This design was run with modified .lib files in place of the original ASAP7 PDK's. Gate delays, capacitances and power were changed (see the excerpt below), so these are not the results of the original ASAP7. The PDK's .lef, .gds and wire RC files are unchanged.

<file path="config.mk">
export PLATFORM = asap7
export DESIGN_NAME = fetch_sequencer
export DESIGN_NICKNAME = d
export VERILOG_FILES = /design/src/rtl/fetch_sequencer.sv
export SDC_FILE = /design/constraint.sdc
export NUM_CORES = 1
export LEC_CHECK = 0
export BUFFER_PORTS_ARGS = -buffer_cell BUFx4_ASAP7_75t_R
export CORE_ASPECT_RATIO = 1.25
export CORE_UTILIZATION = 46
export CORNER = TC
export DETAILED_ROUTE_END_ITERATION = 8
export PLACE_DENSITY = 0.91
export SLEW_MARGIN = 20
export SYNTH_ARGS = -nofsm -noshare
export SYNTH_HDL_FRONTEND = slang
export SYNTH_SLANG_ARGS = --single-unit
export TC_NLDM_LIB_FILES = /design/modified/asap7sc7p5t_AO_RVT_TT_nldm_211120.lib /design/modified/asap7sc7p5t_INVBUF_RVT_TT_nldm_220122.lib /design/modified/asap7sc7p5t_OA_RVT_TT_nldm_211120.lib /design/modified/asap7sc7p5t_SIMPLE_RVT_TT_nldm_211120.lib /design/modified/asap7sc7p5t_SEQ_RVT_TT_nldm_220123.lib
</file>
<file path="constraint.sdc">
# times in ps, capacitances in fF
create_clock -name clock -period 420 [get_ports clock]
set_input_delay 0 -clock clock [delete_from_list [all_inputs] [get_ports clock]]
set_output_delay 0 -clock clock [all_outputs]
set_load 5 [all_outputs]
</file>
<file path="src/rtl/fetch_sequencer.sv">
// -----------------------------------------------------------------------------
// fetch_sequencer
//   Multi-cycle control FSM for the tiny RISC-V core. It runs one instruction
//   at a time through FETCH -> DECODE -> EXECUTE -> WRITEBACK. It issues fetches
//   over a request/ack handshake, latches the returned instruction, drives the
//   PC unit's advance/branch controls and the register-file write strobe, and
//   traps misaligned-PC and fetch-timeout faults.
//
// Optional build macro: FETCH_SEQUENCER_INSTRET_EN
//   When defined, adds a 64-bit retired-instruction counter output (instret).
//
// Parameters
//   FETCH_TIMEOUT  cycles allowed in FETCH without fetch_ack (0 = no timeout)
//   TIMEOUT_WIDTH  timeout counter width, 2**TIMEOUT_WIDTH > FETCH_TIMEOUT
//
// Ports
//   clock, reset            core clock, asynchronous active-high reset
//   run                     1 = keep issuing, 0 = stop at instruction boundary
//   program_counter         current PC from the PC unit
//   fetch_request/address   fetch handshake request and address
//   fetch_ack/data          memory response and instruction word
//   instruction             latched instruction register
//   instruction_valid       one-cycle pulse in DECODE
//   execute_done            execute unit finished
//   branch_taken            branch outcome, sampled with execute_done
//   register_write          rd write request, sampled with execute_done
//   pc_advance, pc_branch   PC update strobe and PC+offset select
//   register_write_enable   register-file write strobe in WRITEBACK
//   halted                  high while idle
//   fault, fault_cause      sticky fault flag and cause (01 misaligned, 10 timeout)
//   instret                 retired-instruction count (optional)
// -----------------------------------------------------------------------------
module fetch_sequencer #(
  parameter int FETCH_TIMEOUT = 16,
  parameter int TIMEOUT_WIDTH = 5
) (
  input  logic        clock,
  input  logic        reset,
  input  logic        run,
  input  logic [31:0] program_counter,
  output logic        fetch_request,
  output logic [31:0] fetch_address,
  input  logic        fetch_ack,
  input  logic [31:0] fetch_data,
  output logic [31:0] instruction,
  output logic        instruction_valid,
  input  logic        execute_done,
  input  logic        branch_taken,
  input  logic        register_write,
  output logic        pc_advance,
  output logic        pc_branch,
  output logic        register_write_enable,
  output logic        halted,
  output logic        fault,
  output logic [1:0]  fault_cause
`ifdef FETCH_SEQUENCER_INSTRET_EN
  ,
  output logic [63:0] instret
`endif
);

  typedef enum logic [2:0] {
    IDLE,
    FETCH,
    DECODE,
    EXECUTE,
    WRITEBACK,
    FAULT
  } state_t;

  localparam logic [1:0] CAUSE_MISALIGNED = 2'b01;
  localparam logic [1:0] CAUSE_TIMEOUT    = 2'b10;
  localparam logic [TIMEOUT_WIDTH-1:0] TIMEOUT_LIMIT = TIMEOUT_WIDTH'(FETCH_TIMEOUT - 1);

  state_t                   state;
  state_t                   next_state;
  logic [TIMEOUT_WIDTH-1:0] timeout_count;
  logic                     branch_taken_latched;
  logic                     register_write_latched;
  logic                     load_instruction;
  logic                     latch_execute;
  logic                     set_cause;
  logic [1:0]               next_cause;
  logic                     pc_misaligned;
  logic                     timeout_hit;

  assign pc_misaligned = (program_counter[1:0] != 2'b00);
  assign timeout_hit   = (FETCH_TIMEOUT != 0) && (timeout_count == TIMEOUT_LIMIT);
  assign fetch_address = fetch_request ? program_counter : 32'd0;

  always_ff @(posedge clock or posedge reset) begin
    if (reset) state <= IDLE;
    else       state <= next_state;
  end

  always_comb begin
    next_state            = state;
    fetch_request         = 1'b0;
    instruction_valid     = 1'b0;
    pc_advance            = 1'b0;
    pc_branch             = 1'b0;
    register_write_enable = 1'b0;
    halted                = 1'b0;
    fault                 = 1'b0;
    load_instruction      = 1'b0;
    latch_execute         = 1'b0;
    set_cause             = 1'b0;
    next_cause            = 2'b00;
    case (state)
      IDLE: begin
        halted = 1'b1;
        if (run) begin
          if (pc_misaligned) begin
            next_state = FAULT;
            set_cause  = 1'b1;
            next_cause = CAUSE_MISALIGNED;
          end else begin
            next_state = FETCH;
          end
        end
      end
      FETCH: begin
        // The PC unit only updates at the end of WRITEBACK, so a misaligned
        // target from a branch is first visible here; suppress the request.
        if (pc_misaligned) begin
          next_state = FAULT;
          set_cause  = 1'b1;
          next_cause = CAUSE_MISALIGNED;
        end else begin
          fetch_request = 1'b1;
          if (fetch_ack) begin
            load_instruction = 1'b1;
            next_state       = DECODE;
          end else if (timeout_hit) begin
            next_state = FAULT;
            set_cause  = 1'b1;
            next_cause = CAUSE_TIMEOUT;
          end
        end
      end
      DECODE: begin
        instruction_valid = 1'b1;
        next_state        = EXECUTE;
      end
      EXECUTE: begin
        if (execute_done) begin
          latch_execute = 1'b1;
          next_state    = WRITEBACK;
        end
      end
      WRITEBACK: begin
        pc_advance            = 1'b1;
        pc_branch             = branch_taken_latched;
        register_write_enable = register_write_latched;
        next_state            = run ? FETCH : IDLE;
      end
      FAULT: begin
        fault = 1'b1;
      end
      default: begin
        next_state = IDLE;
      end
    endcase
  end

  always_ff @(posedge clock or posedge reset) begin
    if (reset) begin
      instruction            <= 32'd0;
      timeout_count          <= '0;
      branch_taken_latched   <= 1'b0;
      register_write_latched <= 1'b0;
      fault_cause            <= 2'b00;
    end else begin
      if (load_instruction) instruction <= fetch_data;
      // Counts cycles of an outstanding request; cleared by ack or by leaving FETCH.
      if (fetch_request && !fetch_ack) timeout_count <= timeout_count + TIMEOUT_WIDTH'(1);
      else                             timeout_count <= '0;
      if (latch_execute) begin
        branch_taken_latched   <= branch_taken;
        register_write_latched <= register_write;
      end
      if (set_cause) fault_cause <= next_cause;
    end
  end

`ifdef FETCH_SEQUENCER_INSTRET_EN
  always_ff @(posedge clock or posedge reset) begin
    if (reset)           instret <= 64'd0;
    else if (pc_advance) instret <= instret + 64'd1;
  end
`endif

endmodule

</file>
<file path="asap7_excerpts/config.mk">
# From asap7/config.mk (excerpt)
# A value set with ?= is a default, which the design's own settings replace.
export DONT_USE_CELLS          = *x1p*_ASAP7* *xp*_ASAP7*
export DONT_USE_CELLS          += SDF* ICG*
export IO_PLACER_H             ?= M4
export IO_PLACER_V             ?= M5
export PLACE_DENSITY ?= 0.60
export MIN_ROUTING_LAYER       ?= M2
export MIN_CLK_ROUTING_LAYER   ?= M4
export MAX_ROUTING_LAYER       ?= M7
</file>
<file path="asap7_excerpts/tech.lef">
# From asap7/lef/asap7_tech_1x_201209.lef (excerpt)
LAYER M1
  TYPE ROUTING ;
  DIRECTION VERTICAL ;
  PITCH 0.036 ;
  WIDTH 0.018 ;
END M1
LAYER M2
  TYPE ROUTING ;
  DIRECTION HORIZONTAL ;
  WIDTH 0.018 ;
  PITCH 0.045 0.036 ;
END M2
LAYER M3
  TYPE ROUTING ;
  DIRECTION VERTICAL ;
  PITCH 0.036 ;
  WIDTH 0.018 ;
END M3
LAYER M4
  TYPE ROUTING ;
  DIRECTION HORIZONTAL ;
  PITCH 0.048 ;
  WIDTH 0.024 ;
END M4
LAYER M5
  TYPE ROUTING ;
  DIRECTION VERTICAL ;
  PITCH 0.048 ;
  WIDTH 0.024 ;
END M5
LAYER M6
  TYPE ROUTING ;
  DIRECTION HORIZONTAL ;
  PITCH 0.064 ;
  WIDTH 0.032 ;
END M6
LAYER M7
  TYPE ROUTING ;
  DIRECTION VERTICAL ;
  PITCH 0.064 ;
  WIDTH 0.032 ;
  TYPE ROUTING ;
  DIRECTION VERTICAL ;
END M7
# From asap7/lef/asap7sc7p5t_28_R_1x_220121a.lef (excerpt)
SITE asap7sc7p5t
  CLASS CORE ;
  SIZE 0.054 BY 0.270 ;
END asap7sc7p5t
</file>
<file path="asap7_excerpts/setRC.tcl">
# From asap7/setRC.tcl (excerpt)
# Resistance in kohm and capacitance in fF, per um of wire. Final timing uses extracted values instead.
set_layer_rc -layer M2 -resistance 4.62311E-02 -capacitance 1.84542E-01
set_layer_rc -layer M3 -resistance 3.63251E-02 -capacitance 1.53955E-01
set_layer_rc -layer M4 -resistance 2.03083E-02 -capacitance 1.89434E-01
set_layer_rc -layer M5 -resistance 1.93005E-02 -capacitance 1.71593E-01
set_layer_rc -layer M6 -resistance 1.18619E-02 -capacitance 1.76146E-01
set_layer_rc -layer M7 -resistance 1.25311E-02 -capacitance 1.47030E-01
set_wire_rc -signal -resistance 3.23151E-02 -capacitance 1.73323E-01
set_wire_rc -clock -resistance 5.13971E-02 -capacitance 1.44549E-01
</file>
<file path="asap7_excerpts/modified/cells.lib">
/* Modified .lib (not the original ASAP7 values) */
/* An excerpt, not the whole library; the values are the modified ones that the flow read. Cells:
   for some kinds of gate, the type with the most instances after synthesis of run 1. It also covers
   part of the worst setup path after layout of run 1. Some of that path's arcs have their delay
   table, with only the index points near the path's slews and loads. The other tables are samples,
   cut to their first index points. Units and nominal conditions, the same in each file, are given
   once. Everything else is left out. */
/* /design/modified/asap7sc7p5t_AO_RVT_TT_nldm_211120.lib (modified) */
library (asap7sc7p5t_AO_RVT_TT_nldm_211120) {
  delay_model : table_lookup;
  capacitive_load_unit (1,ff);
  leakage_power_unit : "1pW";
  time_unit : "1ps";
  voltage_unit : "1V";
  nom_voltage : 0.7;
  lu_table_template (delay_template_7x7_x1) {
    variable_1 : input_net_transition;
    variable_2 : total_output_net_capacitance;
  }
  cell (AOI21x1_ASAP7_75t_R) {
    area : 0.11664;
    leakage_power () {
      value : 57.1316;
    }
    pin (Y) {
      direction : output;
      function : "(!A1 * !B) + (!A2 * !B)";
      timing () {
        related_pin : "A1";
        timing_sense : negative_unate;
        timing_type : combinational;
        cell_rise (delay_template_7x7_x1) {
          index_1 ("5, 10, 20");
          index_2 ("0.36, 0.72");
          values ( \
            "7.73055, 9.17626", \
            "8.91054, 10.3425", \
            "10.6712, 12.395" \
          );
        }
      }
    }
    pin (A1) {
      direction : input;
      capacitance : 1.17927;
      rise_capacitance : 1.16476;
      fall_capacitance : 1.17927;
    }
    pin (A2) {
      direction : input;
      capacitance : 1.02109;
      rise_capacitance : 1.02109;
      fall_capacitance : 1.02021;
    }
    pin (B) {
      direction : input;
      capacitance : 1.20243;
      rise_capacitance : 1.20243;
      fall_capacitance : 1.20034;
    }
  }
}
/* /design/modified/asap7sc7p5t_INVBUF_RVT_TT_nldm_220122.lib (modified) */
library (asap7sc7p5t_INVBUF_RVT_TT_nldm_211120) {
  lu_table_template (delay_template_7x7_x1) {
    variable_1 : input_net_transition;
    variable_2 : total_output_net_capacitance;
  }
  cell (BUFx2_ASAP7_75t_R) {
    area : 0.0729;
    leakage_power () {
      value : 94.1339;
    }
    pin (Y) {
      direction : output;
      function : "A";
    }
    pin (A) {
      direction : input;
      capacitance : 0.817447;
      rise_capacitance : 0.817447;
      fall_capacitance : 0.817372;
    }
  }
  cell (BUFx3_ASAP7_75t_R) {
    area : 0.08748;
    pin (Y) {
      direction : output;
      function : "A";
      timing () {
        related_pin : "A";
        timing_sense : positive_unate;
        timing_type : combinational;
        cell_rise (delay_template_7x7_x1) {
          index_1 ("40, 80, 160");
          index_2 ("11.52, 23.04, 46.08");
          values ( \
            "37.0098, 51.1324, 79.0972", \
            "43.6657, 57.8146, 85.8436", \
            "52.7038, 66.8041, 94.932" \
          );
        }
      }
    }
    pin (A) {
      direction : input;
      capacitance : 0.963273;
      rise_capacitance : 0.963273;
      fall_capacitance : 0.963236;
    }
  }
  cell (BUFx4_ASAP7_75t_R) {
    area : 0.10206;
    pin (Y) {
      direction : output;
      function : "A";
      timing () {
        related_pin : "A";
        timing_sense : positive_unate;
        timing_type : combinational;
        cell_rise (delay_template_7x7_x1) {
          index_1 ("10, 20, 40");
          index_2 ("5.76, 11.52, 23.04");
          values ( \
            "27.0495, 32.968, 43.9691", \
            "30.1626, 36.1547, 47.1572", \
            "36.2658, 42.2852, 53.2097" \
          );
        }
      }
    }
    pin (A) {
      direction : input;
      capacitance : 0.824289;
      rise_capacitance : 0.824289;
      fall_capacitance : 0.824049;
    }
  }
  cell (INVx1_ASAP7_75t_R) {
    area : 0.04374;
    leakage_power () {
      value : 19.9519;
    }
    pin (Y) {
      direction : output;
      function : "!A";
    }
    pin (A) {
      direction : input;
      capacitance : 0.781109;
      rise_capacitance : 0.781109;
      fall_capacitance : 0.780755;
    }
  }
  cell (INVx4_ASAP7_75t_R) {
    area : 0.08748;
    pin (Y) {
      direction : output;
      function : "!A";
      timing () {
        related_pin : "A";
        timing_sense : negative_unate;
        timing_type : combinational;
        cell_rise (delay_template_7x7_x1) {
          index_1 ("40, 80");
          index_2 ("2.88, 5.76");
          values ( \
            "21.3987, 28.8953", \
            "28.79, 39.0645" \
          );
        }
      }
    }
    pin (A) {
      direction : input;
      capacitance : 2.94393;
      rise_capacitance : 2.94349;
      fall_capacitance : 2.94393;
    }
  }
}
/* /design/modified/asap7sc7p5t_OA_RVT_TT_nldm_211120.lib (modified) */
library (asap7sc7p5t_OA_RVT_TT_nldm_211120) {
  lu_table_template (delay_template_7x7_x1) {
    variable_1 : input_net_transition;
    variable_2 : total_output_net_capacitance;
  }
  power_lut_template (power_template_7x7_x1) {
    variable_1 : input_transition_time;
    variable_2 : total_output_net_capacitance;
  }
  cell (OA21x2_ASAP7_75t_R) {
    area : 0.10206;
    leakage_power () {
      value : 103.137;
    }
    pin (Y) {
      direction : output;
      function : "(A1 * B) + (A2 * B)";
      timing () {
        related_pin : "A1";
        timing_sense : positive_unate;
        timing_type : combinational;
        cell_rise (delay_template_7x7_x1) {
          index_1 ("5, 10, 20");
          index_2 ("1.44, 2.88, 5.76");
          values ( \
            "22.7177, 26.6897, 33.5838", \
            "24.3557, 28.3251, 35.2106", \
            "27.921, 31.8301, 38.7277" \
          );
        }
      }
      internal_power () {
        related_pin : "B";
        when : "(!A1 * A2)";
        rise_power (power_template_7x7_x1) {
          index_1 ("5, 10, 20");
          index_2 ("1.44, 2.88, 5.76");
          values ( \
            "0.192228, 0.201517, 0.210942", \
            "0.18813, 0.197139, 0.206805", \
            "0.183499, 0.187669, 0.198167" \
          );
        }
      }
    }
    pin (A1) {
      direction : input;
      capacitance : 0.665621;
      rise_capacitance : 0.656574;
      fall_capacitance : 0.665621;
    }
    pin (A2) {
      direction : input;
      capacitance : 0.701869;
      rise_capacitance : 0.700709;
      fall_capacitance : 0.701869;
    }
    pin (B) {
      direction : input;
      capacitance : 0.687185;
      rise_capacitance : 0.687185;
      fall_capacitance : 0.678133;
    }
  }
}
/* /design/modified/asap7sc7p5t_SIMPLE_RVT_TT_nldm_211120.lib (modified) */
library (asap7sc7p5t_SIMPLE_RVT_TT_nldm_211120) {
  lu_table_template (delay_template_7x7_x1) {
    variable_1 : input_net_transition;
    variable_2 : total_output_net_capacitance;
  }
  power_lut_template (power_template_7x7_x1) {
    variable_1 : input_transition_time;
    variable_2 : total_output_net_capacitance;
  }
  cell (AND2x2_ASAP7_75t_R) {
    area : 0.08748;
    leakage_power () {
      value : 74.893;
    }
    pin (Y) {
      direction : output;
      function : "(A * B)";
      timing () {
        related_pin : "B";
        timing_sense : positive_unate;
        timing_type : combinational;
        cell_rise (delay_template_7x7_x1) {
          index_1 ("20, 40, 80, 160");
          index_2 ("1.44, 2.88");
          values ( \
            "22.1629, 25.4554", \
            "26.8508, 30.2237", \
            "33.0513, 36.461", \
            "41.2028, 44.8001" \
          );
        }
      }
      internal_power () {
        related_pin : "B";
        rise_power (power_template_7x7_x1) {
          index_1 ("5, 10, 20");
          index_2 ("1.44, 2.88");
          values ( \
            "0.231128, 0.241592", \
            "0.226664, 0.237013", \
            "0.218622, 0.224628" \
          );
        }
      }
    }
    pin (A) {
      direction : input;
      capacitance : 0.560658;
      rise_capacitance : 0.560658;
      fall_capacitance : 0.545319;
    }
    pin (B) {
      direction : input;
      capacitance : 0.610534;
      rise_capacitance : 0.610189;
      fall_capacitance : 0.610534;
    }
  }
  cell (AND4x1_ASAP7_75t_R) {
    area : 0.10206;
    pin (Y) {
      direction : output;
      function : "(A * B * C * D)";
      timing () {
        related_pin : "B";
        timing_sense : positive_unate;
        timing_type : combinational;
        cell_rise (delay_template_7x7_x1) {
          index_1 ("40, 80");
          index_2 ("5.76, 11.52");
          values ( \
            "54.3261, 75.6378", \
            "60.8329, 82.3584" \
          );
        }
      }
    }
    pin (A) {
      direction : input;
      capacitance : 0.689759;
      rise_capacitance : 0.688417;
      fall_capacitance : 0.689759;
    }
    pin (B) {
      direction : input;
      capacitance : 0.640924;
      rise_capacitance : 0.640924;
      fall_capacitance : 0.627756;
    }
    pin (C) {
      direction : input;
      capacitance : 0.637193;
      rise_capacitance : 0.637193;
      fall_capacitance : 0.621864;
    }
    pin (D) {
      direction : input;
      capacitance : 0.658624;
      rise_capacitance : 0.658624;
      fall_capacitance : 0.64357;
    }
  }
  cell (NAND2x1_ASAP7_75t_R) {
    area : 0.08748;
    leakage_power () {
      value : 36.4942;
    }
    pin (Y) {
      direction : output;
      function : "(!A) + (!B)";
      timing () {
        related_pin : "A";
        timing_sense : negative_unate;
        timing_type : combinational;
        cell_rise (delay_template_7x7_x1) {
          index_1 ("5, 10");
          index_2 ("0.72, 1.44, 2.88");
          values ( \
            "17.4335, 22.4134, 32.1263", \
            "20.3154, 25.4587, 35.1392" \
          );
        }
      }
    }
    pin (A) {
      direction : input;
      capacitance : 1.15851;
      rise_capacitance : 1.15851;
      fall_capacitance : 1.11615;
    }
    pin (B) {
      direction : input;
      capacitance : 1.15869;
      rise_capacitance : 1.15695;
      fall_capacitance : 1.15869;
    }
  }
  cell (NOR2x1_ASAP7_75t_R) {
    area : 0.08748;
    leakage_power () {
      value : 53.3408;
    }
    pin (Y) {
      direction : output;
      function : "(!A * !B)";
      timing () {
        related_pin : "A";
        timing_sense : negative_unate;
        timing_type : combinational;
        cell_rise (delay_template_7x7_x1) {
          index_1 ("5, 10, 20");
          index_2 ("0.72, 1.44, 2.88");
          values ( \
            "11.4902, 14.9637, 21.8065", \
            "13.3517, 16.8526, 23.731", \
            "16.3073, 20.2029, 27.1182" \
          );
        }
      }
    }
    pin (A) {
      direction : input;
      capacitance : 1.1816;
      rise_capacitance : 1.13722;
      fall_capacitance : 1.1816;
    }
    pin (B) {
      direction : input;
      capacitance : 1.20027;
      rise_capacitance : 1.20027;
      fall_capacitance : 1.19736;
    }
  }
  cell (OR2x2_ASAP7_75t_R) {
    area : 0.08748;
    leakage_power () {
      value : 61.5763;
    }
    pin (Y) {
      direction : output;
      function : "(A) + (B)";
      timing () {
        related_pin : "A";
        timing_sense : positive_unate;
        timing_type : combinational;
        cell_rise (delay_template_7x7_x1) {
          index_1 ("5, 10, 20");
          index_2 ("1.44, 2.88, 5.76");
          values ( \
            "18.1294, 21.4352, 27.3488", \
            "19.858, 23.1794, 29.0957", \
            "23.1576, 26.4361, 32.35" \
          );
        }
      }
    }
    pin (A) {
      direction : input;
      capacitance : 0.638463;
      rise_capacitance : 0.624277;
      fall_capacitance : 0.638463;
    }
    pin (B) {
      direction : input;
      capacitance : 0.656163;
      rise_capacitance : 0.656163;
      fall_capacitance : 0.654644;
    }
  }
  cell (TIEHIx1_ASAP7_75t_R) {
    area : 0.04374;
    leakage_power () {
      value : 0.333197;
    }
    pin (H) {
      direction : output;
      function : "1";
    }
  }
  cell (XNOR2x2_ASAP7_75t_R) {
    area : 0.16038;
    leakage_power () {
      value : 115.903;
    }
    pin (Y) {
      direction : output;
      function : "(A * B) + (!A * !B)";
      timing () {
        related_pin : "A";
        timing_sense : positive_unate;
        timing_type : combinational;
        when : "B";
        cell_rise (delay_template_7x7_x1) {
          index_1 ("5, 10");
          index_2 ("1.44, 2.88");
          values ( \
            "33.7396, 39.4337", \
            "35.5185, 41.2118" \
          );
        }
      }
    }
    pin (A) {
      direction : input;
      capacitance : 1.245;
      rise_capacitance : 1.23954;
      fall_capacitance : 1.245;
    }
    pin (B) {
      direction : input;
      capacitance : 1.20365;
      rise_capacitance : 1.20365;
      fall_capacitance : 1.06979;
    }
  }
}
/* /design/modified/asap7sc7p5t_SEQ_RVT_TT_nldm_220123.lib (modified) */
library (asap7sc7p5t_SEQ_RVT_TT_nldm_220123) {
  lu_table_template (delay_template_7x7) {
    variable_1 : input_net_transition;
    variable_2 : total_output_net_capacitance;
  }
  power_lut_template (passive_power_template_7x1) {
    variable_1 : input_transition_time;
  }
  cell (DFFASRHQNx1_ASAP7_75t_R) {
    area : 0.37908;
    leakage_power () {
      value : 141.392;
    }
    pin (QN) {
      direction : output;
      function : "IQN";
      timing () {
        related_pin : "CLK";
        timing_sense : non_unate;
        timing_type : rising_edge;
        cell_fall (delay_template_7x7) {
          index_1 ("40, 80, 160");
          index_2 ("2.88, 5.76, 11.52");
          values ( \
            "96.6876, 113.348, 140.177", \
            "106.881, 123.546, 150.38", \
            "120.781, 137.447, 164.258" \
          );
        }
      }
    }
    pin (CLK) {
      direction : input;
      capacitance : 0.629543;
      rise_capacitance : 0.629543;
      fall_capacitance : 0.627091;
      internal_power () {
        when : "(!D * !RESETN * !SETN * !QN)";
        rise_power (passive_power_template_7x1) {
          index_1 ("5, 10, 20");
          values ( \
            "0.357799, 0.353905, 0.347366" \
          );
        }
      }
    }
    pin (D) {
      direction : input;
      capacitance : 0.763883;
      rise_capacitance : 0.763883;
      fall_capacitance : 0.759907;
    }
    pin (RESETN) {
      direction : input;
      capacitance : 1.00611;
      rise_capacitance : 1.00611;
      fall_capacitance : 1.00276;
    }
    pin (SETN) {
      direction : input;
      capacitance : 1.46805;
      rise_capacitance : 1.46505;
      fall_capacitance : 1.46805;
    }
    ff (IQN,IQNN) {
      clear : "!SETN";
      clocked_on : "CLK";
      next_state : "!D";
      preset : "!RESETN";
    }
  }
}
</file>
# results with the modified .lib
== Yosys cells after proc, flatten, opt, wreduce, memory -nomap -nowiden ==
Index checks and enable logic that the tools add are counted.

* Register bits: 44
* Input bits: 71
* Output and inout bits: 73
* Word-level logic and storage cells: 57

* $add $sub $neg: 1
* Equality and inequality tests: 9
* Multiplexer cells: 35
* Bitwise logic cells: 1
* Reductions and logical operators: 5

{| class="wikitable"
|+ Operators by type and width
! operator !! count
|-
| $mux W32 || 1
|-
| $mux W1 || 21
|-
| $mux W3 || 6
|-
| $pmux W3 S6 || 1
|-
| $eq A3 B2 Y1 const B || 2
|-
| $eq A3 B3 Y1 const B || 2
|-
| $mux W2 || 3
|-
| $add A5 B1 Y5 const B || 1
|-
| $eq A5 B4 Y1 const B || 1
|-
| $mux W5 || 1
|-
| $ne A2 B2 Y1 const B || 2
|-
| $ne A4 B4 Y1 const B || 1
|-
| $pmux W2 S2 || 1
|-
| $reduce_and A4 Y1 || 1
|-
| $eq A3 B1 Y1 const B || 1
|-
| $logic_not A3 Y1 || 1
|-
| $pmux W1 S2 || 1
|-
| $reduce_bool A2 Y1 || 1
|-
| $logic_and A1 B1 Y1 || 1
|-
| $logic_not A1 Y1 || 1
|-
| $not A1 Y1 || 1
|}

== Logic depth before layout (Yosys ltp) ==
Gate-level depths: netlist of run 1.

* Depth after elaboration: 5
* Depth in mapped cells: 7
* Gate-level depth less buffers: 5

== Least setup slack after synthesis of run 1 ==
OpenSTA, ideal clock, no wires.

* Path kind: reg-to-reg
* From: register state[0]
* To: register instruction[0]
* Setup time: 26.2 ps
* Arrival time: 283.5 ps
* Required time: 393.8 ps
* Path slack: 110.3 ps
* Stages on the path, launching flop included: 8
* Path buffers: 2
* Period minus slack after synthesis: 309.7 ps
* Cell sequence: DFFASRHQNx1 > INVx4 > AND4x1 > BUFx6f > NAND2x2 > BUFx6f > OR2x2 > OA21x2

* Longest elaborated chain between the ends: 2

{| class="wikitable"
|+ RTL lines
! what !! RTL line !! RTL
|-
| start: declaration || 75 || <nowiki>state_t state;</nowiki>
|-
| start signal: assignment || 93 || <nowiki>else state <= next_state;</nowiki>
|-
| $eq A3 B1 Y1 || 109 || <nowiki>case (state)</nowiki>
|-
| $mux W1 || 109 ||
|-
| end signal: assignment || 174 || <nowiki>if (load_instruction) instruction <= fetch_data;</nowiki>
|-
| end: declaration || 45 || <nowiki>output logic [31:0] instruction,</nowiki>
|}

No other way between the ends.
A chain may end at the register's enable or synchronous reset.

== Worst setup path in the final report of run 1 ==
* From: register state[0]
* To: output fetch_address[2]

* Longest elaborated chain between the ends: 3

{| class="wikitable"
|+ RTL lines
! what !! RTL line !! RTL
|-
| $eq A3 B1 Y1 || 109 ||
|-
| $mux W1 || 109 ||
|-
| $mux W32 || 89 || <nowiki>assign fetch_address = fetch_request ? program_counter : 32'd0;</nowiki>
|-
| end: declaration || 42 || <nowiki>output logic [31:0] fetch_address,</nowiki>
|}

No other way between the ends.

== The excerpt's cells in the synthesized netlist of run 1 ==
{| class="wikitable"
|+ Cells by type
! library cell !! count !! area (µm²)
|-
| DFFASRHQNx1 || 44 || 16.680
|-
| INVx1 || 43 || 1.881
|-
| OA21x2 || 36 || 3.674
|-
| AND2x2 || 33 || 2.887
|-
| OR2x2 || 33 || 2.887
|-
| BUFx2 || 9 || 0.656
|-
| NOR2x1 || 5 || 0.437
|-
| NAND2x1 || 4 || 0.350
|-
| AOI21x1 || 3 || 0.350
|-
| AND4x1 || 3 || 0.306
|-
| XNOR2x2 || 1 || 0.160
|-
| INVx4 || 1 || 0.087
|-
| TIEHIx1 || 1 || 0.044
|-
| other types (12) || 28 || 2.960
|-
| total || 244 || 33.359
|}

== Worst setup path after layout of run 1, arc by arc ==
With extracted wires. A load is pins plus wire; the timer also models wire resistance, so a delay can differ from the table's value at that load.

* Path kind: reg-to-output
* Clock arrival at the launching flip-flop: 59.7 ps

{| class="wikitable"
|+ Arcs
! library cell !! timing arc !! transitions !! input wire delay (ps) !! input transition (ps) !! fanout !! load capacitance (fF) !! cell delay (ps)
|-
| DFFASRHQNx1 || CLK to QN || rise to fall || 0.0 || 50.2 || 5 || 6.70 || 120.1
|-
| INVx4 || A to Y || fall to rise || 0.5 || 79.8 || 7 || 5.76 || 38.9
|-
| AND4x1 || B to Y || rise to rise || 0.3 || 45.7 || 6 || 6.03 || 56.0
|-
| BUFx3 || A to Y || rise to rise || 0.5 || 57.4 || 32 || 23.20 || 50.4
|-
| AND2x2 || B to Y || rise to rise || 7.7 || 75.7 || 1 || 0.95 || 31.2
|-
| BUFx4 || A to Y || rise to rise || 0.1 || 10.7 || 1 || 5.90 || 26.8
|}

* Arrival time: 393.5 ps
* Required time: 420.0 ps
* Path slack: 26.5 ps

# results with the modified .lib
==> results.sh, run 1 <==
export IMPL_status="finished clean"
export IMPL_post_synth_num_cell_types=25
export IMPL_worstHoldPathType="primary input to register"
export IMPL_io_pin_count=144
export IMPL_max_freq_mhz=2541
export IMPL_buffer_ports_inserted=141
export IMPL_adder_cell_area_share_of_the_yosys_netlist=0
export IMPL_timing_critical_path_max_delay_family="flip-flops"
export IMPL_finalHoldViolations=0
export IMPL_coreArea_sq_um=69.40
export IMPL_timing_max_slew_rel_slack=0.3505
export IMPL_htree_num_levels=2
export IMPL_cts_setup_buffers=0
export IMPL_critical_path_arrival_ps=394
export IMPL_die_height_microns=11.52
export IMPL_crit_required_ps=420
export IMPL_initialDrtViolationCount=48
export IMPL_ant_nets=0
export IMPL_final_critical_path_setup_slack_ps=26.49
export IMPL_unrepaired_setup_endpoints_after_global_routing="false"
export IMPL_detail_route_first_pass_iterations=3
export IMPL_fp_dieArea_sq_um=110.8
export IMPL_pwr_density_cell_mw_per_mm2=14510
export IMPL_synth_seq_cells=44
export IMPL_maxSlewViolCount=0
export IMPL_irDropWorstVdd_v=0.004173
export IMPL_grt_max_degree=34
export IMPL_leakagePower_nw=32.10
export IMPL_route_vias_total=3444
export IMPL_complex_gate_fraction_of_the_synthesized_area=0.1442
export IMPL_yosysWarnings=1
export IMPL_layout_drive_gt1_share=0.6801
export IMPL_drt_wl_total_mm=1.131
export IMPL_cp_cell_sequence="INVx4 -> AND4x1 -> BUFx3 -> AND2x2 -> BUFx4"
export IMPL_setup_worst_path_class="register to output pin"
export IMPL_worst_path_largest_cell_delay_ps=120
export IMPL_ctsHoldBuffers=92
export IMPL_cp_num_buf_inv=3
export IMPL_grt_overflow_total=0
export IMPL_endpoint_kind="output pin"
export IMPL_synthesis_instances=244
export IMPL_drt_drc_violations_left=0
export IMPL_initial_utilization=0.4807
export IMPL_clock_root_buffer="BUFx2"
export IMPL_wl_per_cell_microns=1.917
export IMPL_cts_tree="built"
export IMPL_combinational_family_with_the_most_area_after_synthesis="simple AND/OR/NAND/NOR gates"
export IMPL_via_count_of_the_first_global_routing_pass=3393
export IMPL_grt_first_pass_wirelength_mm=1.713
export IMPL_syn_avg_cell_area_sq_um=0.1367
export IMPL_cts_path_max_buffers=2
export IMPL_worstPathMaxFanout=32
export IMPL_finalHoldWorstSlack_ps=1.569
export IMPL_finish_net_count=592
export IMPL_clkLatencyLatePin_ps=60
export IMPL_crit_path_top_delay_cell="DFFASRHQNx1"
export IMPL_power_total_uw=845.3
export IMPL_finalCritPeriodShare=0.9369
export IMPL_skew_ps=7.681
export IMPL_n_antenna_cell=0
export IMPL_cts_buffers=5
export IMPL_syn_to_final_growth_pct=74.69
export IMPL_gp_routability_congestion=0.5553
export IMPL_synthesis_area_sq_um=33.36
export IMPL_tightest_slew_ps=207.8
export IMPL_vias_per_cell=5.837
export IMPL_fp_row_count=34
export IMPL_ys_seq_area_frac=0.5000
export IMPL_post_route_min_period_ps=393.5
export IMPL_clock_sinks=44
export IMPL_startpoint_type="register"
export IMPL_synthXorXnorAreaFrac=0.009615
export IMPL_post_cts_resized_instances=0
export IMPL_dieWidth_microns=9.616
export IMPL_dp_slack_ps=68.10
export IMPL_fin_area_sq_um=58.28
export IMPL_timing_final_setup_violations=0
export IMPL_clkSlewWorstSetupHoldPaths_ps=50
export IMPL_dp_hpwl_microns=700.9
export IMPL_placed_area_sq_um=50.78
export IMPL_grtUsageTotal=0.1240
export IMPL_timing_setup_tns_ps=0
export IMPL_synth_simple_gate_area_frac=0.2474
export IMPL_timing_max_cap_violations=0
-- metrics by stage --
step	cells	util
4_1_cts	588	0.8376
3_3_place_gp	488	0.7317
2_1_floorplan	288	-
3_5_place_dp	488	0.7317
5_1_grt	590	0.8397
6_report	590	0.8397
-- state kept, by name, indices dropped and copies added (netlist names) --
name / cells
instruction: 32
timeout_count: 5
state: 3
fault_cause: 2
branch_taken_latched: 1
register_write_latched: 1
-- final cells by class --
type,count,area [sq um]
clock buffer,5,0.3645
clock inverter,3,0.2770
fill,268,11.12
inverter,44,1.983
multi-input combinational,141,13.38
sequential,44,16.68
tap,68,1.983
tie,46,2.012
timing repair buffer,239,21.59
-- worst paths after layout --
check,to,slack [ps],start,cells after the start
max,fetch_address[2],26,state[0],5
max in group asynchronous,instruction[18],280,reset,5
min,instruction[14],2,fetch_data[14],5
max reg2reg,instruction[7],44,state[0],7
min reg2reg,timeout_count[2],83,timeout_count[2],2
min in group asynchronous,instruction[31],8,reset,4
-- synthesized netlist by cell type, drive strengths merged --
master	count	area, sq um
AO32	1	0.1166
OR3	6	0.5249
AOI21	3	0.3499
AO21	3	0.2624
OA211	1	0.1166
BUF	13	1.239
XOR2	1	0.1604
DFFASRHQN	44	16.68
OR4	1	0.1021
TIELO	1	0.04374
OAI21	1	0.1166
NAND2	5	0.4957
NOR2	5	0.4374
OR2	33	2.887
OA21	36	3.674
AND2	33	2.887
AND3	7	0.6124
AND4	3	0.3062
TIEHI	1	0.04374
INV	44	1.968
AOI211	1	0.1750
XNOR2	1	0.1604
-- tightest hold or removal path: stages --
cell and delay [ps]:
BUFx2 14, BUFx4 22, BUFx2 17, OR2x2 21, OA21x2 17
-- layout by cell type, fill, tap and decap left out --
cell type,instances
AND4x1,3
NAND2x1,4
OA21x2,36
AOI211x1,1
OR2x2,33
BUFx4,141
OAI21x1,1
INVx2,1
OR4x1,1
AOI21x1,3
BUFx3,4
XNOR2x2,1
AND3x1,7
NOR2x1,5
DFFASRHQNx1,44
TIELOx1,2
INVx5,1
AO32x1,1
OA211x2,1
OR3x1,6
BUFx2,99
AO21x1,3
AND2x2,33
NAND2x2,1
XOR2x2,1
INVx4,3
INVx1,42
TIEHIx1,44
-- power by group --
group / total (mW) / internal [mW] / switching (mW) / leakage, nW
Combinational: 0.477 / 0.226 / 0.251 / 27.9
Sequential: 0.292 / 0.262 / 0.0297 / 3.85
Clock: 0.0761 / 0.0190 / 0.0570 / 0.365
-- routing by layer --
metal / vias to the layer above / GRT usage / routed length (microns)
M7: - / 0 / 0
M6: 0 / 0 / 0
M5: 2 / 0.07317 / 113
M4: 128 / 0.03004 / 118
M3: 347 / 0.2705 / 599
M2: 1716 / 0.2302 / 299
M1: 1251 / - / -
-- kinds of logic after synthesis --
group                  Yosys count
XOR/XNOR                         2
other                            2
flip-flops                      44
AO/OA/AOI/OAI                   46
buffers and inverters           57
AND/OR/NAND/NOR                 93
Note: power is estimated with default switching activity, not from simulation.
==> inputs of run 2 (changes only) <==
CORE_UTILIZATION = 45   (was 46)
PLACE_DENSITY = 0.9   (was 0.91)
# results with the modified .lib
==> results.sh, run 2 (same netlist as run 1, synthesis figures left out) <==
export IMPL_status="finished clean"
export IMPL_timing_max_slew_rel_slack=0.4867
export IMPL_ff2ff_setup_slack_ps=46
export IMPL_layout_drive_gt1_share=0.6706
export IMPL_ctsHoldBuffers=79
export IMPL_unrepaired_setup_endpoints_after_global_routing="false"
export IMPL_post_cts_resized_instances=0
export IMPL_gp_routability_congestion=0.5682
export IMPL_timing_reg2reg_worst_path_depth=4
export IMPL_startpoint_type="register"
export IMPL_detail_route_first_pass_iterations=3
export IMPL_post_route_min_period_ps=390.1
export IMPL_hold_path_cell_count=5
export IMPL_timing_setup_tns_ps=0
export IMPL_reg2reg_from="state[0]"
export IMPL_htree_num_levels=2
export IMPL_crit_required_ps=420
export IMPL_min_delay_worst_endpoint="instruction[6]"
export IMPL_buffer_ports_inserted=141
export IMPL_clock_sinks=44
export IMPL_irDropWorstVdd_v=0.005019
export IMPL_worstPathMaxFanout=31
export IMPL_crit_reg2reg_capture="instruction[23]"
export IMPL_worst_path_largest_cell_delay_ps=119
export IMPL_dp_hpwl_microns=656.4
export IMPL_timing_max_cap_violations=0
export IMPL_clock_root_buffer="BUFx2"
export IMPL_finalHoldWorstSlack_ps=1.434
export IMPL_via_count_of_the_first_global_routing_pass=3273
export IMPL_power_total_uw=846.0
export IMPL_fin_cells=577
export IMPL_endpoint_kind="output pin"
export IMPL_grtUsageTotal=0.1020
export IMPL_setup_worst_path_class="register to output pin"
export IMPL_initialDrtViolationCount=44
export IMPL_top_regs="instruction (32), timeout_count (5), state (3)"
export IMPL_n_antenna_cell=0
export IMPL_critical_path_arrival_ps=390
export IMPL_initial_utilization=0.4604
export IMPL_cts_tree="built"
export IMPL_startpoint_of_the_tightest_hold_check_path="fetch_data[6]"
export IMPL_layout_commonest_cell="BUFx4"
export IMPL_grt_first_pass_wirelength_mm=1.500
export IMPL_crit_path_top_delay_cell="DFFASRHQNx1"
export IMPL_ant_nets=0
export IMPL_maxSlewViolCount=0
export IMPL_finalCritPeriodShare=0.9288
export IMPL_tightest_slew_ps=164.3
export IMPL_dieWidth_microns=9.700
export IMPL_clkSlewWorstSetupHoldPaths_ps=49
export IMPL_drt_wl_total_microns=933
export IMPL_clkLatencyLatePin_ps=59
export IMPL_fp_row_count=35
export IMPL_timing_final_setup_violations=0
export IMPL_drt_drc_violations_left=0
export IMPL_syn_to_final_growth_pct=72.29
export IMPL_cts_setup_buffers=0
export IMPL_wl_per_cell_microns=1.617
export IMPL_finalHoldViolations=0
export IMPL_grt_max_degree=34
export IMPL_largest_register_ffs=32
export IMPL_io_pin_count=144
export IMPL_cts_path_max_buffers=2
export IMPL_cts_buffers=5
export IMPL_route_vias_total=3168
export IMPL_max_flop_register="instruction"
export IMPL_grt_overflow_total=0
export IMPL_pwr_density_cell_mw_per_mm2=14720
export IMPL_vias_per_cell=5.490
export IMPL_dpl_cells=490
export IMPL_fp_dieArea_sq_um=112.8
export IMPL_layout_cells_most_common_list="141 x BUFx4, 84 x BUFx2, 44 x DFFASRHQNx1, 44 x TIEHIx1, 42 x INVx1"
export IMPL_finish_net_count=577
export IMPL_skew_ps=7.116
export IMPL_worstHoldPathType="primary input to register"
export IMPL_coreArea_sq_um=72.46
export IMPL_die_height_microns=11.63
export IMPL_cp_cell_sequence="INVx4 -> AND4x1 -> BUFx3 -> AND2x2 -> BUFx4"
export IMPL_max_freq_mhz=2564
export IMPL_leakagePower_nw=31.15
[run 2: critical path: cells and delay by family, from the launching register on]
kind / cells / cell delay (ps)
buffers and inverters: 3 / 117
flip-flops: 1 / 119
AND/OR/NAND/NOR: 2 / 91
[run 2: stage by stage]
stage | worst slack, ps | util | area (sq um)
finish | 29.91 | 0.7932 | 57.47
global route | 17.33 | 0.7932 | 57.47
CTS | 31.24 | 0.7932 | 57.47
detailed placement | 61.72 | 0.7016 | 50.84
global placement | 70.95 | 0.7016 | 50.84
floorplan | 110.3 | - | 35.28
[run 2: worst max-delay path by stage]
stage / from / endpoint / slack [ps] / depth (start not counted)
floorplan: state[0] / instruction[0] / 110 / 7
global placement: state[0] / instruction[0] / 71 / 4
detailed placement: state[0] / instruction[8] / 62 / 4
CTS: state[0] / fetch_address[12] / 31 / 5
global route: state[0] / fetch_address[10] / 17 / 5
finish: state[0] / fetch_address[12] / 30 / 5
[run 2: report_power, final]
group	switching, mW	internal, mW	total (mW)
sequential	0.0261	0.262	0.288
clock	0.0535	0.0370	0.0905
combinational	0.243	0.224	0.467
total	0.322	0.524	0.846
[run 2: cell type report]
| type | instances | area, sq um |
|---|---|---|
| clock buffers | 7 | 0.7727 |
| clock inverters | 1 | 0.1021 |
| fillers | 313 | 14.99 |
| inverters | 44 | 1.983 |
| multi-input cells | 141 | 13.38 |
| flip-flops and latches | 44 | 16.68 |
| well taps | 70 | 2.041 |
| tie cells | 46 | 2.012 |
| repair buffers | 224 | 20.50 |
[run 2: per-layer routing]
metal	track usage	wire length, microns	vias up
M7	0	0	-
M6	0	0	0
M5	0.04746	79	0
M4	0.03169	82	104
M3	0.2218	478	243
M2	0.1973	292	1600
M1	-	-	1221
==> inputs of run 3 (changes only) <==
MAX_ROUTING_LAYER = M5   (was not set)
# results with the modified .lib
==> results.sh, run 3 (same netlist as run 1, synthesis figures left out) <==
export IMPL_crit_path_top_delay_cell="DFFASRHQNx1"
export IMPL_fp_row_count=35
export IMPL_drt_drc_violations_left=0
export IMPL_worstHoldPathType="primary input to asynchronous set/reset pin"
export IMPL_top_regs="instruction (32), timeout_count (5), state (3)"
export IMPL_unrepaired_setup_endpoints_after_global_routing="false"
export IMPL_finalCritPeriodShare=0.9211
export IMPL_grt_overflow_total=0
export IMPL_grt_first_pass_wirelength_mm=1.512
export IMPL_cp_cell_sequence="INVx4 -> AND4x1 -> BUFx3 -> AND2x2 -> BUFx4"
export IMPL_htree_num_levels=2
export IMPL_cts_tree="built"
export IMPL_timing_critical_path_max_delay_family="flip-flops"
export IMPL_finalHoldWorstSlack_ps=4.340
export IMPL_timing_max_cap_violations=0
export IMPL_status="finished clean"
export IMPL_cts_path_max_buffers=2
export IMPL_critical_path_arrival_ps=387
export IMPL_clock_root_buffer="BUFx2"
export IMPL_tightest_slew_ps=163.3
export IMPL_startpoint_type="register"
export IMPL_clkLatencyLatePin_ps=56
export IMPL_worstPathMaxFanout=31
export IMPL_maxSlewViolCount=0
export IMPL_worst_path_largest_cell_delay_ps=117
export IMPL_post_route_min_period_ps=386.9
export IMPL_vias_per_cell=5.517
export IMPL_max_flop_register="instruction"
export IMPL_max_freq_mhz=2585
export IMPL_grtUsageTotal=0.1341
export IMPL_buffer_ports_inserted=141
export IMPL_grt_max_degree=34
export IMPL_timing_final_setup_violations=0
export IMPL_cts_buffers=5
export IMPL_crit_required_ps=420
export IMPL_finalHoldViolations=0
export IMPL_ant_nets=0
export IMPL_largest_register_ffs=32
export IMPL_dp_hpwl_microns=655.2
export IMPL_post_cts_resized_instances=0
export IMPL_timing_max_slew_rel_slack=0.4898
export IMPL_skew_ps=6.426
export IMPL_cp_num_buf_inv=3
export IMPL_syn_to_final_growth_pct=71.50
export IMPL_coreArea_sq_um=72.46
export IMPL_ctsHoldBuffers=79
export IMPL_layout_cells_most_common_list="141 x BUFx4, 84 x BUFx2, 44 x DFFASRHQNx1, 44 x TIEHIx1, 43 x INVx1"
export IMPL_irDropWorstVdd_v=0.004359
export IMPL_pwr_density_cell_mw_per_mm2=14470
export IMPL_n_antenna_cell=0
export IMPL_fp_dieArea_sq_um=112.8
export IMPL_leakagePower_nw=30.90
export IMPL_dieWidth_microns=9.700
export IMPL_gp_routability_congestion=0.5975
export IMPL_layout_drive_gt1_share=0.6680
export IMPL_clock_sinks=44
export IMPL_setup_worst_path_class="register to output pin"
export IMPL_wl_per_cell_microns=1.632
export IMPL_initial_utilization=0.4604
export IMPL_detail_route_first_pass_iterations=4
export IMPL_via_count_of_the_first_global_routing_pass=3272
export IMPL_initialDrtViolationCount=35
export IMPL_route_vias_total=3178
export IMPL_clkSlewWorstSetupHoldPaths_ps=44
export IMPL_die_height_microns=11.63
export IMPL_timing_setup_tns_ps=0
export IMPL_layout_commonest_cell="BUFx4"
export IMPL_drt_wl_total_microns=940
export IMPL_cts_setup_buffers=0
export IMPL_io_pin_count=144
export IMPL_endpoint_kind="output pin"
export IMPL_finish_net_count=577
==> run 3: cell types whose count changed in the layout (fill, tap and decap cells not counted) <==
cell | before | now
BUFx10 | 2 | 1
INVx1 | 42 | 43
INVx5 | 1 | 0
==> run 3: worst paths after layout <==
check | startpoint | end | slack [ps] | depth (start not counted)
min in group clock | fetch_data[6] | instruction[6] | 5 | 5
min | reset | instruction[1] | 4 | 4
max in group asynchronous | reset | instruction[29] | 295 | 5
min reg2reg | timeout_count[2] | timeout_count[2] | 83 | 2
max reg2reg | state[0] | instruction[10] | 48 | 4
max | state[0] | fetch_address[6] | 33 | 5
==> run 3: stage by stage <==
step / worst slack, ps / utilization / instance area (sq um) / power [mW] / std cells
6_report: 33.12 / 0.7895 / 57.21 / 0.8280 / 576
2_1_floorplan: 110.3 / - / 35.28 / 0.5863 / 288
3_5_place_dp: 62.29 / 0.7016 / 50.84 / 0.7384 / 490
5_1_grt: 18.89 / 0.7895 / 57.21 / 0.8498 / 576
4_1_cts: 35.55 / 0.7895 / 57.21 / 0.8264 / 576
3_3_place_gp: 70.53 / 0.7016 / 50.84 / 0.7351 / 490
==> run 3: area by class of cell <==
class                      count  area [sq um]
timing repair buffer         224         20.50
clock buffer                   6        0.5686
tie                           46         2.012
fill                         325         15.25
multi-input combinational    141         13.38
clock inverter                 1       0.04374
tap                           70         2.041
inverter                      44         1.983
sequential                    44         16.68
==> run 3: layer usage <==
layer  routed length (microns)  vias to the layer above  global-route usage
M6                           0                        0                   -
M3                         468                      228              0.2158
M7                           0                        -                   -
M1                           -                     1220                   -
M2                         308                     1620              0.2020
M5                          96                        0             0.05933
M4                          67                      110             0.02711
==> run 3: power by group <==
| group | switching (mW) | internal, mW |
|---|---|---|
| Sequential | 0.0261 | 0.262 |
| Combinational | 0.242 | 0.224 |
| Clock | 0.0479 | 0.0246 |
==> run 3: worst register-to-register path: stages (launching register included) <==
cell	delay (ps)
DFFASRHQNx1	117
INVx4	39
AND4x1	59
AND2x2	76
OA21x2	59
